**config.mk**
```make
export PLATFORM = asap7
export DESIGN_NAME = sdm_chan_ctrl
export DESIGN_NICKNAME = d
export VERILOG_FILES = /design/src/rtl/sdm_chan_ctrl.sv
export SDC_FILE = /design/constraint.sdc
export NUM_CORES = 1
export LEC_CHECK = 0
export BUFFER_PORTS_ARGS = -buffer_cell BUFx3_ASAP7_75t_R
export CORE_ASPECT_RATIO = 1.25
export CORE_MARGIN = 1.2
export CORE_UTILIZATION = 52
export CORNER = BC
export CTS_BUF_LIST = BUFx4_ASAP7_75t_R BUFx8_ASAP7_75t_R
export DETAILED_ROUTE_END_ITERATION = 10
export PLACE_DENSITY = 0.89
export SLEW_MARGIN = 20
export SYNTH_ARGS = -nofsm -noshare
export SYNTH_HDL_FRONTEND = slang
export SYNTH_SLANG_ARGS = --single-unit
```
**constraint.sdc**
```tcl
# times in ps, capacitances in fF
create_clock -name clk -period 212 [get_ports clk]
set_input_delay 42.4 -clock clk [delete_from_list [all_inputs] [get_ports clk]]
set_output_delay 42.4 -clock clk [all_outputs]
set_load 5 [all_outputs]
```
**src/rtl/sdm_chan_ctrl.sv**
```systemverilog
// sdm_chan_ctrl: loads channel words {N, frac} into the PLL sigma-delta modulator, then waits out settling.
// Optional warm-retune ramp is built in when SDM_CHAN_CTRL_RAMP_EN is defined.
module sdm_chan_ctrl #(
  parameter int W          = 16,
  parameter int NW         = 6,
  parameter int INIT_CYC   = 4,
  parameter int SETTLE_CYC = 1000,
  parameter int RAMP_STEP  = 256,
  parameter int RAMP_DIV   = 4
) (
  input  logic          clk,
  input  logic          rst,
  input  logic          cfg_valid,
  output logic          cfg_ready,
  input  logic [NW-1:0] cfg_n,
  input  logic [W-1:0]  cfg_frac,
  output logic          sdm_rstn,
  output logic [NW-1:0] sdm_n,
  output logic [W-1:0]  sdm_din,
  output logic          busy,
  output logic          settled,
  output logic          done
);

`ifdef SDM_CHAN_CTRL_RAMP_EN
  typedef enum logic [2:0] {
    ST_COLD = 3'd0, ST_INIT = 3'd1, ST_RAMP = 3'd2, ST_SETTLE = 3'd3, ST_LOCK = 3'd4
  } state_t;
`else
  typedef enum logic [2:0] {
    ST_COLD = 3'd0, ST_INIT = 3'd1, ST_SETTLE = 3'd3, ST_LOCK = 3'd4
  } state_t;
`endif

  state_t        state_q, state_d;
  logic [19:0]   cnt_q, cnt_d;
  logic          sdm_rstn_q, sdm_rstn_d;
  logic [NW-1:0] sdm_n_q, sdm_n_d;
  logic [W-1:0]  sdm_din_q, sdm_din_d;
  logic          cfg_ready_q, cfg_ready_d;
  logic          busy_q, busy_d;
  logic          settled_q, settled_d;
  logic          done_q, done_d;
  logic          xfer_s;

  assign xfer_s = cfg_valid & cfg_ready_q;

`ifdef SDM_CHAN_CTRL_RAMP_EN
  localparam int CW = NW + W;
  localparam logic [CW:0] STEP_V = (CW+1)'(RAMP_STEP);

  logic [CW-1:0] tgt_q, tgt_d;
  logic [CW-1:0] cur_s;
  logic [CW:0]   diff_s, dabs_s;

  // Difference is taken one bit wider so it never wraps; its MSB is the sign.
  assign cur_s  = {sdm_n_q, sdm_din_q};
  assign diff_s = {1'b0, tgt_q} - {1'b0, cur_s};
  assign dabs_s = diff_s[CW] ? ((CW+1)'(0) - diff_s) : diff_s;
`endif

  // Next-state, counter and output computation.
  always_comb begin
    state_d    = state_q;
    cnt_d      = cnt_q;
    sdm_rstn_d = sdm_rstn_q;
    sdm_n_d    = sdm_n_q;
    sdm_din_d  = sdm_din_q;
`ifdef SDM_CHAN_CTRL_RAMP_EN
    tgt_d      = tgt_q;
`endif
    case (state_q)
      ST_COLD: begin
        if (xfer_s) begin
          sdm_n_d    = cfg_n;
          sdm_din_d  = cfg_frac;
          sdm_rstn_d = 1'b0;
          cnt_d      = 20'(INIT_CYC - 1);
          state_d    = ST_INIT;
        end else begin
          cnt_d = cnt_q;
        end
      end
      ST_INIT: begin
        if (cnt_q == 20'd0) begin
          sdm_rstn_d = 1'b1;
          cnt_d      = 20'(SETTLE_CYC - 1);
          state_d    = ST_SETTLE;
        end else begin
          cnt_d = cnt_q - 20'd1;
        end
      end
`ifdef SDM_CHAN_CTRL_RAMP_EN
      ST_RAMP: begin
        if (cnt_q == 20'd0) begin
          if (dabs_s <= STEP_V) begin
            {sdm_n_d, sdm_din_d} = tgt_q;
            cnt_d                = 20'(SETTLE_CYC - 1);
            state_d              = ST_SETTLE;
          end else if (diff_s[CW]) begin
            {sdm_n_d, sdm_din_d} = cur_s - STEP_V[CW-1:0];
            cnt_d                = 20'(RAMP_DIV - 1);
          end else begin
            {sdm_n_d, sdm_din_d} = cur_s + STEP_V[CW-1:0];
            cnt_d                = 20'(RAMP_DIV - 1);
          end
        end else begin
          cnt_d = cnt_q - 20'd1;
        end
      end
`endif
      ST_SETTLE: begin
        if (cnt_q == 20'd0) begin
          state_d = ST_LOCK;
        end else begin
          cnt_d = cnt_q - 20'd1;
        end
      end
      ST_LOCK: begin
        if (xfer_s) begin
`ifdef SDM_CHAN_CTRL_RAMP_EN
          tgt_d   = {cfg_n, cfg_frac};
          cnt_d   = 20'(RAMP_DIV - 1);
          state_d = ST_RAMP;
`else
          sdm_n_d   = cfg_n;
          sdm_din_d = cfg_frac;
          cnt_d     = 20'(SETTLE_CYC - 1);
          state_d   = ST_SETTLE;
`endif
        end else begin
          cnt_d = cnt_q;
        end
      end
      default: begin
        state_d    = ST_COLD;
        sdm_rstn_d = 1'b0;
      end
    endcase

    cfg_ready_d = (state_d == ST_COLD) || (state_d == ST_LOCK);
    busy_d      = ~cfg_ready_d;
    settled_d   = (state_d == ST_LOCK);
    done_d      = settled_d && (state_q != ST_LOCK);
  end

  // State, counter and registered outputs.
  always_ff @(posedge clk or posedge rst) begin
    if (rst) begin
      state_q     <= ST_COLD;
      cnt_q       <= 20'd0;
      sdm_rstn_q  <= 1'b0;
      sdm_n_q     <= '0;
      sdm_din_q   <= '0;
      cfg_ready_q <= 1'b1;
      busy_q      <= 1'b0;
      settled_q   <= 1'b0;
      done_q      <= 1'b0;
    end else begin
      state_q     <= state_d;
      cnt_q       <= cnt_d;
      sdm_rstn_q  <= sdm_rstn_d;
      sdm_n_q     <= sdm_n_d;
      sdm_din_q   <= sdm_din_d;
      cfg_ready_q <= cfg_ready_d;
      busy_q      <= busy_d;
      settled_q   <= settled_d;
      done_q      <= done_d;
    end
  end

`ifdef SDM_CHAN_CTRL_RAMP_EN
  // Ramp target register.
  always_ff @(posedge clk or posedge rst) begin
    if (rst) begin
      tgt_q <= '0;
    end else begin
      tgt_q <= tgt_d;
    end
  end
`endif

  assign cfg_ready = cfg_ready_q;
  assign sdm_rstn  = sdm_rstn_q;
  assign sdm_n     = sdm_n_q;
  assign sdm_din   = sdm_din_q;
  assign busy      = busy_q;
  assign settled   = settled_q;
  assign done      = done_q;

endmodule

```
# Word-level counts from Yosys, hierarchy flattened

Cells that the tools add are included.

Register bits: 50
Logic and storage cells: 46
Output and inout bits: 27

Equal/unequal tests: 9
Bitwise gates (word level): 3
Mux-type cells: 13
Reduce and logical (&&, ||, !) cells: 11
Add/sub/neg operators: 1

Operator list:

| kind                  | count |
|---|---|
| $mux 20               | 4 |
| $pmux 20 s4           | 1 |
| $logic_not 20->1      | 1 |
| $sub 20x1->20 const B | 1 |
| $mux 3                | 4 |
| $pmux 3 s4            | 1 |
| $ne 2x2->1 const B    | 4 |
| $eq 3x3->1 const B    | 2 |
| $logic_not 3->1       | 2 |
| $reduce_and 4->1      | 1 |
| $reduce_bool 4->1     | 1 |
| $reduce_or 2->1       | 2 |
| $eq 3x1->1 const B    | 1 |
| $eq 3x2->1 const B    | 1 |
| $ne 3x3->1 const B    | 1 |
| $pmux 1 s3            | 1 |
| $reduce_and 3->1      | 1 |
| $mux 1                | 2 |
| $not 1->1             | 2 |
| $reduce_and 2->1      | 1 |
| $and 1x1->1           | 1 |
| $logic_and 1x1->1     | 1 |
| $logic_or 1x1->1      | 1 |

# Logic depth before layout (Yosys ltp)

Gate-level depths: netlist of run 1.

Depth in word-level cells: 6
Mapped depth: 10

# Least setup slack after synthesis of run 1

OpenSTA, ideal clock, no wires.

Path kind: reg2reg
Start point: register cnt_q[0]
End point: register cnt_q[16]
Cell stages (with the launch flop): 10
Arrival: 212.9 ps
Slack: -15.6 ps
Clock period less this slack: 227.6 ps
Library setup time: 14.7 ps
Cell sequence: DFFASRHQNx1 AND3x1 AND3x4 AND4x1 OR2x6 INVx4 BUFx12f BUFx12f AOI21x1 OA21x2

Word-level cells in the longest chain between the ends: 3
Elaborated cells between the ends (all ways): 7

RTL lines:

| item                                                     | RTL line | RTL |
|---|---|---|
| from (decl)                                              | 36       | `logic [19:0] cnt_q, cnt_d;` |
| from (signal assigned)                                   | 161      | `cnt_q <= cnt_d;` |
| $sub 20x1->20 / $logic_not 20->1 (equally long branches) | -        |  |
| $mux 20, or another cell as far along                    | 113      | `if (cnt_q == 20'd0) begin` |
| $pmux 20 s4 / $reduce_and 4->1 (equally long branches)   | -        |  |

Parallel ways exist; a longest one is shown, timed or not. The select of a mux whose other input is x is not followed.
A chain may end at the register's enable or synchronous reset.

# Worst setup path in the final report of run 1

Start point: register cnt_q[6]
End point: register cnt_q[15]

Same word-level chain as after synthesis.

==> results of run 1 <==
metrics by stage:
step           setup TNS (ps)  hold slack [ps]
5_1_grt                 -3.31             8.74
2_1_floorplan            -114             41.9
3_5_place_dp            -35.9             47.3
3_3_place_gp            -4.66             45.5
4_1_cts                     0             9.80
6_report                    0             9.89
synthesized netlist by cell type (2+ instances only):
cell type	count	share of area (%)
NAND2x1	29	6.8
OR3x1	3	0.70
DFFASRHQNx1	48	49
BUFx12f	2	1.4
AND2x2	9	2.1
OAI21x1	5	1.6
INVx1	34	4.0
AO31x2	6	3.7
BUFx6f	2	0.78
AO21x1	17	4.0
BUFx2	6	1.2
NAND3x1	5	2.1
AND3x1	12	2.8
AND4x1	6	1.6
AOI21x1	14	4.4
OA21x2	29	7.9
NOR2x1	2	0.47
worst max-delay path: stages, from the launching register on:
cell,delay [ps]
DFFASRHQNx1,46
AND5x2,33
AND3x4,21
AND4x1,25
OR2x6,19
INVx4,7
BUFx6f,17
AO21x1,18
AOI21x1,8
repair_timing:
| item | CTS | global route |
|---|---|---|
| setup buffers | 4 | 0 |
| pin swaps | 1 | 1 |
| gates resized for setup | 0 | 0 |
| hold endpoints to repair | 0 | 0 |
| setup endpoints to repair | 17 | 4 |
how the worst min path moves through the flow:
stage                                     from                       to  slack [ps]  cells after the start
after floorplan           cnt_q[6]$_DFFE_PP0P_     cnt_q[6]$_DFFE_PP0P_          42                      1
final                             cfg_frac[10]  sdm_din[10]$_DFFE_PP0P_          10                      2
after CTS                         cfg_frac[10]  sdm_din[10]$_DFFE_PP0P_          10                      2
after detailed placement  cnt_q[3]$_DFFE_PP0P_     cnt_q[3]$_DFFE_PP0P_          47                      1
after global placement    cnt_q[3]$_DFFE_PP0P_     cnt_q[3]$_DFFE_PP0P_          46                      1
after global routing               cfg_frac[5]   sdm_din[5]$_DFFE_PP0P_           9                      2
layer usage:
| metal | vias to the layer above | routed length [µm] | GRT usage, % | share of wire (%) |
|---|---|---|---|---|
| M1 | 1026 | - | - | - |
| M2 | 1461 | 250 | 16.4 | 36 |
| M3 | 160 | 354 | 16.2 | 51 |
| M4 | 20 | 71 | 1.95 | 10 |
| M5 | 0 | 21 | 2.08 | 3.0 |
| M6 | 0 | 0 | 0 | 0 |
| M7 | - | 0 | 0 | 0 |
state kept, by name, summed over array words and instances, names as in the netlist:
register,cells
cnt_q,20
sdm_din,16
sdm_n,6
state_q,2
cfg_ready,1
done,1
sdm_rstn,1
settled,1
kinds of logic after synthesis:
logic type / after synthesis / synth area share, %
buffers and inverters: 46 / 7.79
AO/OA/AOI/OAI: 75 / 23.0
XOR/XNOR: 1 / 0.429
flip-flops: 48 / 48.6
other: 1 / 0.117
AND/OR/NAND/NOR: 74 / 20.0
final cells by class:
type	instances	share of cell area, %
clock buffers	6	1.41
well taps	68	4.07
clock inverters	2	0.359
flip-flops and latches	48	37.4
inverters	35	3.23
multi-input cells	150	33.4
repair buffers	84	15.8
tie cells	48	4.31
power groups by stage:
stage | logic, mW | registers (mW) | clock network, mW
after floorplan | 0.0453 | 0.274 | 0
after global placement | 0.0759 | 0.274 | 0
after detailed placement | 0.0766 | 0.274 | 0
after CTS | 0.0768 | 0.266 | 0.199
after global routing | 0.0805 | 0.267 | 0.207
final | 0.0768 | 0.266 | 0.198
==> impl_metrics.yaml, run 1 <==
power:
  p_int_mw: 0.380
  comb_power_share_pct: 14.2
  p_switching_mw: 0.160
  ir_worst_vdd_uv: 3500
  swShare_pct: 29.7
  seqPwrFrac_pct: 49.2
  powerDensity_mw_per_mm2: 11100
  totalPowerFinal_mw: 0.541
  p_leak_nw: 30.5
  p_clk_share_pct: 36.6
route:
  ant_nets: 0
  vias: 2667
  drt_iter0_markers: 47
  wirelength_um: 696
  via_per_inst: 6.05
  dr.pass1.iters: 3
  wl_per_cell_um: 1.58
  drc: 0
clocking:
  root_buffer: "BUFx4"
  clk_pin_slew_ps: 21
  cts_buffers: 5
  clock_path_buffers: 2
  cts_tree: "built"
  cts-htree-levels: 2
  clk_latency_ps: 44
  cts_hold_buf: 0
  cts.sinks: 48
synthesis:
  syn_area_per_cell_um2: 0.153
  synth_ff_type: "DFFASRHQNx1"
  syn_area_um2: 37.4
  yosys.cell_types.count: 33
  synthCells: 245
  ys_seq_elements: 48
  async_reset_ff_share_pct: 100
  synth_warnings: 1
  yosysSeqAreaShare_pct: 48.6
global_routing:
  grt_use_total_pct: 7.54
  grt_pass1_wl_um: 1170
  grt_max_degree: 47
  overflow: 0
  grt_pass1_vias: 2551
timing:
  min_period_ps: 208
  drv_slew: 0
  rsz0062_at_grt: "true"
  fin_skew_ps: 2.97
  worstMarginPinSlew_ps: 113
  hold_violations: 0
  fin_ws_ps: 3.60
  slew_headroom_pct: 64.6
  timing.final.crit_share_pct: 98.3
  setup_viol: 0
  maxClockFrequency_mhz: 4800
placement:
  postPlaceCellArea_um2: 47.5
  gp_congestion: 0.533
  dp_hpwl_um: 556
  dpl_worst_slack_ps: -6.12
  place_inst: 429
  io_buffers: 51
final_layout:
  multi_input_area_um2: 16.3
  design_area_um2: 48.7
  fillCellCount: 330
  instances_no_fill: 441
  mostFrequentLayoutCell: "BUFx3"
  num_antenna_cells: 0
  areaGrowthSynthToFinish_pct: 30.1
  seqCellArea_um2: 18.2
  layout_common_cells: "BUFx3, DFFASRHQNx1, TIEHIx1, INVx1"
  drive_above_1_share_pct: 38.9
  post-route-util_pct: 70.7
  fin_nets: 397
critical_path:
  required_ps: 242
  reg2reg_from: "cnt_q[6]$_DFFE_PP0P_"
  r2r-end: "cnt_q[15]$_DFFE_PP0P_"
  arrival_ps: 239
  crit_path_end: "cnt_q[15]$_DFFE_PP0P_"
  start_kind: "register"
  crit_path_end_kind: "register"
  critical_path.max_fanout: 10
  crit_start: "cnt_q[6]$_DFFE_PP0P_"
  reg2reg_depth: 8
  crit_type: "reg -> reg"
  r2r_slack_ps: 4
floorplanning:
  std_cell_rows: 34
  ios: 52
  die_area_um2: 119
  die-width_um: 9.99
  die_y_um: 11.9
  core_um2: 68.9
  start_util_pct: 54.3
flow_run:
  drv_cap: 0
status:
  status: "completed"
worst_hold_path:
  hp-class: "in -> reg"
No activity file was read; power rests on OpenSTA's default activity.
==> inputs of run 2 (changes only) <==
==> constraint.sdc (replaced) <==
# times in ps, capacitances in fF
create_clock -name clk -period 185 [get_ports clk]
set_input_delay 37 -clock clk [delete_from_list [all_inputs] [get_ports clk]]
set_output_delay 37 -clock clk [all_outputs]
set_load 5 [all_outputs]
==> impl_metrics.yaml, run 2 (synthesized netlist as in run 1, its figures left out) <==
status:
  status: "complete, but fails checks"
  violations: "negative setup slack"
final_layout:
  drive_above_1_share_pct: 42.2
  num_antenna_cells: 0
  layout_common_cells: "BUFx3, DFFASRHQNx1, TIEHIx1, INVx1"
  mostFrequentLayoutCell: "BUFx3"
  areaGrowthSynthToFinish_pct: 35.4
  fin_nets: 417
  regMostFlops: "cnt_q"
  largest_reg_flops: 20
critical_path:
  r2r_slack_ps: -21
  start_kind: "register"
  r2r-end: "cnt_q[4]$_DFFE_PP0P_"
  reg2reg_depth: 8
  crit_path_end_kind: "register"
  critical_path.max_fanout: 11
  arrival_ps: 239
  required_ps: 218
  reg2reg_from: "cnt_q[7]$_DFFE_PP0P_"
  crit_type: "reg -> reg"
global_routing:
  grt_pass1_vias: 2782
  grt_use_total_pct: 8.05
  grt_max_degree: 47
  grt_pass1_wl_um: 1250
  overflow: 0
floorplanning:
  die_y_um: 11.9
  std_cell_rows: 34
  ios: 52
  die-width_um: 9.99
  core_um2: 68.9
  start_util_pct: 54.3
  die_area_um2: 119
timing:
  drv_slew: 0
  timing.final.crit_share_pct: 112
  fin_skew_ps: 3.03
  setup_viol: 22
  worstMarginPinSlew_ps: 96.3
  rsz0062_at_grt: "true"
  min_period_ps: 206
  fin_tns_setup_ps: -367
  fin_ws_ps: -21.5
  hold_violations: 0
  maxClockFrequency_mhz: 4840
  slew_headroom_pct: 69.9
worst_hold_path:
  whs_path_depth: 2
  min_to: "sdm_din[6]$_DFFE_PP0P_"
  hold_start: "cfg_frac[6]"
  hp-class: "in -> reg"
clocking:
  cts-htree-levels: 2
  cts_buffers: 5
  cts_tree: "built"
  clock_path_buffers: 2
  root_buffer: "BUFx4"
  cts.sinks: 48
  clk_pin_slew_ps: 21
  cts_hold_buf: 0
  clk_latency_ps: 43
placement:
  dp_hpwl_um: 588
  io_buffers: 51
  gp_congestion: 0.544
route:
  via_per_inst: 6.01
  drc: 0
  vias: 2770
  ant_nets: 0
  dr.pass1.iters: 2
  wirelength_um: 739
  drt_iter0_markers: 78
  wl_per_cell_um: 1.60
power:
  ir_worst_vdd_uv: 3930
  powerDensity_mw_per_mm2: 12300
  p_leak_nw: 33.7
  totalPowerFinal_mw: 0.622
flow_run:
  drv_cap: 0
==> run 2: worst max path at each step <==
stage,startpoint,to,depth (start not counted),slack (ps)
detailed placement,cnt_q[6]$_DFFE_PP0P_,cnt_q[10]$_DFFE_PP0P_,8,-22
finish,cnt_q[7]$_DFFE_PP0P_,cnt_q[4]$_DFFE_PP0P_,8,-21
floorplan,cnt_q[6]$_DFFE_PP0P_,cnt_q[16]$_DFFE_PP0P_,9,-41
CTS,cnt_q[4]$_DFFE_PP0P_,cnt_q[18]$_DFFE_PP0P_,8,-20
global placement,cnt_q[6]$_DFFE_PP0P_,cnt_q[4]$_DFFE_PP0P_,8,-21
global route,cnt_q[7]$_DFFE_PP0P_,cnt_q[10]$_DFFE_PP0P_,8,-25
==> run 2: critical path, cell delays in order (launching register included) <==
cell         delay [ps]
DFFASRHQNx1          47
AND5x2               32
AND3x4               21
AND4x1               24
OR2x6                19
INVx6                 7
BUFx6f               17
AOI21x1               8
OA21x2               16
==> run 2: cell type report <==
class	instances	area (µm²)
clock buffer	6	0.685
multi-input combinational	150	16.3
tap	68	1.98
tie	48	2.10
sequential	48	18.2
clock inverter	2	0.175
timing repair buffer	104	9.65
inverter	35	1.62
fill	306	18.2
==> run 2: power by group <==
part           switching (mW)  total [mW]  internal [mW]
clock network           0.133       0.230         0.0970
registers             0.00676       0.305          0.298
logic                  0.0472      0.0875         0.0403
==> run 2: per-stage QoR <==
| stage | worst slack (ps) | area, µm² | hold WS [ps] | cells | utilization [%] |
|---|---|---|---|---|---|
| 3_5_place_dp | -22.5 | 49.1 | 47.7 | 447 | 71.3 |
| 3_3_place_gp | -20.6 | 49.1 | 47.5 | 447 | 71.3 |
| 2_1_floorplan | -41.4 | 39.5 | 41.9 | 292 | - |
| 5_1_grt | -25.1 | 50.7 | 3.17 | 461 | 73.6 |
| 6_report | -21.5 | 50.7 | 4.36 | 461 | 73.6 |
| 4_1_cts | -19.9 | 50.6 | 4.59 | 460 | 73.4 |
==> run 2: metal layers <==
| layer | routed length (µm) | global-route usage [%] | vias to the layer above |
|---|---|---|---|
| M1 | - | - | 1066 |
| M2 | 256 | 17.2 | 1516 |
| M3 | 388 | 17.7 | 165 |
| M4 | 69 | 1.95 | 23 |
| M5 | 25 | 2.15 | 0 |
| M6 | 0 | 0 | 0 |
| M7 | 0 | 0 | - |
==> run 2: what timing repair did <==
action | CTS | global route
setup endpoints to repair | 44 | 44
pin swaps | 3 | 1
gates resized for setup | 4 | 2
cloned | 0 | 0
setup buffers | 5 | 1
==> inputs of run 3 (changes only) <==
--- a/config.mk
+++ b/config.mk
@@ -13,7 +13,8 @@
 export CTS_BUF_LIST = BUFx4_ASAP7_75t_R BUFx8_ASAP7_75t_R
 export DETAILED_ROUTE_END_ITERATION = 10
 export PLACE_DENSITY = 0.89
-export SLEW_MARGIN = 20
+export SETUP_SLACK_MARGIN = 20.0
+export SLEW_MARGIN = 30
 export SYNTH_ARGS = -nofsm -noshare
 export SYNTH_HDL_FRONTEND = slang
 export SYNTH_SLANG_ARGS = --single-unit
==> impl_metrics.yaml, run 3 (synthesized netlist as in run 1, its figures left out) <==
status:
  status: "complete, but fails checks"
  violations: "negative setup slack"
timing:
  slew_headroom_pct: 73.5
  drv_slew: 0
  whs_ps: 3.35
  timing.final.crit_share_pct: 115
  worstMarginPinSlew_ps: 84.7
  fin_skew_ps: 2.95
  hold_violations: 0
  maxClockFrequency_mhz: 4690
  rsz0062_at_grt: "true"
  setup_viol: 21
  fin_ws_ps: -28.2
  min_period_ps: 213
global_routing:
  grt_use_total_pct: 10.2
  grt_max_degree: 27
  grt_pass1_vias: 2890
  grt_pass1_wl_um: 1510
  overflow: 0
power:
  swShare_pct: 31.1
  p_leak_nw: 40.0
  powerDensity_mw_per_mm2: 11700
  p_clk_share_pct: 36.2
  ir_worst_vdd_uv: 4810
  p_int_mw: 0.442
  seqPwrFrac_pct: 47.9
  p_switching_mw: 0.200
  totalPowerFinal_mw: 0.642
  comb_power_share_pct: 15.9
final_layout:
  design_area_um2: 54.7
  layout_common_cells: "BUFx3, DFFASRHQNx1, TIEHIx1, INVx1, OA21x2"
  instances_no_fill: 477
  largest_reg_flops: 20
  mostFrequentLayoutCell: "BUFx3"
  fin_nets: 433
  num_antenna_cells: 0
  regMostFlops: "cnt_q"
  areaGrowthSynthToFinish_pct: 46.1
  drive_above_1_share_pct: 51.1
critical_path:
  crit_path_end: "cnt_q[19]$_DFFE_PP0P_"
  worstPathCellList: "INVx2 > OR4x2 > AND2x2 > OR2x6 > INVx6 > BUFx12f > AO31x2 > AND3x1"
  r2r_slack_ps: -28
  crit_type: "reg -> reg"
  crit_path_end_kind: "register"
  critical_path.max_fanout: 9
  start_kind: "register"
  arrival_ps: 244
  r2r-end: "cnt_q[19]$_DFFE_PP0P_"
  reg2reg_from: "state_q[0]$_DFF_PP0_"
  cpMaxStageDelayCell: "DFFASRHQNx1"
  reg2reg_depth: 8
  required_ps: 216
  crit_start: "state_q[0]$_DFF_PP0_"
  cpPeakStageDelay_ps: 49
placement:
  gp_congestion: 0.539
  place_inst: 450
  io_buffers: 51
  dp_hpwl_um: 610
  postPlaceCellArea_um2: 50.5
floorplanning:
  die_area_um2: 119
  die_y_um: 11.9
  start_util_pct: 54.3
  die-width_um: 9.99
  core_um2: 68.9
  ios: 52
  std_cell_rows: 34
clocking:
  clock_path_buffers: 2
  clk_latency_ps: 44
  cts-htree-levels: 2
  cts_hold_buf: 0
  clk_pin_slew_ps: 21
  cts_tree: "built"
  cts.sinks: 48
  cts_buffers: 5
  root_buffer: "BUFx4"
route:
  drc: 0
  dr.pass1.iters: 3
  wl_m3_um: 606
  ant_nets: 0
  vias: 3180
  wirelength_um: 1070
  wl_per_cell_um: 2.24
  drt_iter0_markers: 71
  wl_m4_um: 136
  via_per_inst: 6.67
  wl_m2_um: 298
worst_hold_path:
  hp-class: "in -> async"
flow_run:
  drv_cap: 0
-- run 3: cell count changes in the layout (fill, tap and decap cells not counted), sizes merged --
| cell | change |
|---|---|
| BUF | +16 |
-- run 3: area by class of cell --
| class | count | area [µm²] |
|---|---|---|
| Sequential cell | 48 | 18.2 |
| Multi-Input combinational cell | 150 | 17.8 |
| Fill cell | 243 | 14.2 |
| Timing Repair Buffer | 120 | 12.1 |
| Tie cell | 48 | 2.10 |
| Tap cell | 68 | 1.98 |
| Inverter | 35 | 1.66 |
| Clock buffer | 6 | 0.685 |
| Clock inverter | 2 | 0.175 |
-- run 3: worst min-delay path by stage --
stage | start | slack, ps | end | cells after the start
floorplan | cfg_frac[10] | 42 | sdm_din[10]$_DFFE_PP0P_ | 1
global placement | sdm_din[2]$_DFFE_PP0P_ | 48 | sdm_din[2]$_DFFE_PP0P_ | 2
detailed placement | sdm_din[3]$_DFFE_PP0P_ | 48 | sdm_din[3]$_DFFE_PP0P_ | 2
CTS | cfg_frac[4] | 5 | sdm_din[4]$_DFFE_PP0P_ | 2
global route | cfg_frac[11] | 3 | sdm_din[11]$_DFFE_PP0P_ | 2
finish | rst | 3 | cnt_q[13]$_DFFE_PP0P_ | 2
-- run 3: timing repair --
action,CTS,global route
pin swaps,16,2
resized for setup,31,4
endpoints found under the hold margin,0,0
setup endpoints to repair,48,57
cloned,3,0
setup buffers,7,9
-- run 3: critical path: cells and delay by family, from the launching register on --
family                 cells  cell delay (ps)
and+or+nand+nor            4               93
DFF                        1               49
buffers and inverters      3               35
AOI/OAI and AO/OA          1               17
-- run 3: power by group through the flow --
stage | Combinational (mW) | Clock (mW) | Sequential, mW
5_1_grt | 0.106 | 0.242 | 0.308
3_5_place_dp | 0.0905 | 0 | 0.317
2_1_floorplan | 0.0550 | 0 | 0.317
6_report | 0.102 | 0.232 | 0.308
3_3_place_gp | 0.0894 | 0 | 0.317
4_1_cts | 0.0899 | 0.229 | 0.308
-- run 3: layer usage --
metal	global-route usage (%)	share of wire [%]	vias to the layer above
M1	-	-	1097
M2	19.7	28	1726
M3	24.1	57	323
M4	2.67	13	34
M5	2.54	2.6	0
M6	0	0	0
M7	0	0	-
-- run 3: stage by stage --
| stage | util [%] | setup slack (ps) | setup TNS, ps |
|---|---|---|---|
| 4_1_cts | 77.9 | -22.4 | -379 |
| 3_5_place_dp | 73.3 | -18.7 | -307 |
| 6_report | 79.4 | -28.2 | -474 |
| 5_1_grt | 79.4 | -30.1 | -537 |
| 2_1_floorplan | - | -41.4 | -672 |
| 3_3_place_gp | 73.3 | -16.1 | -265 |
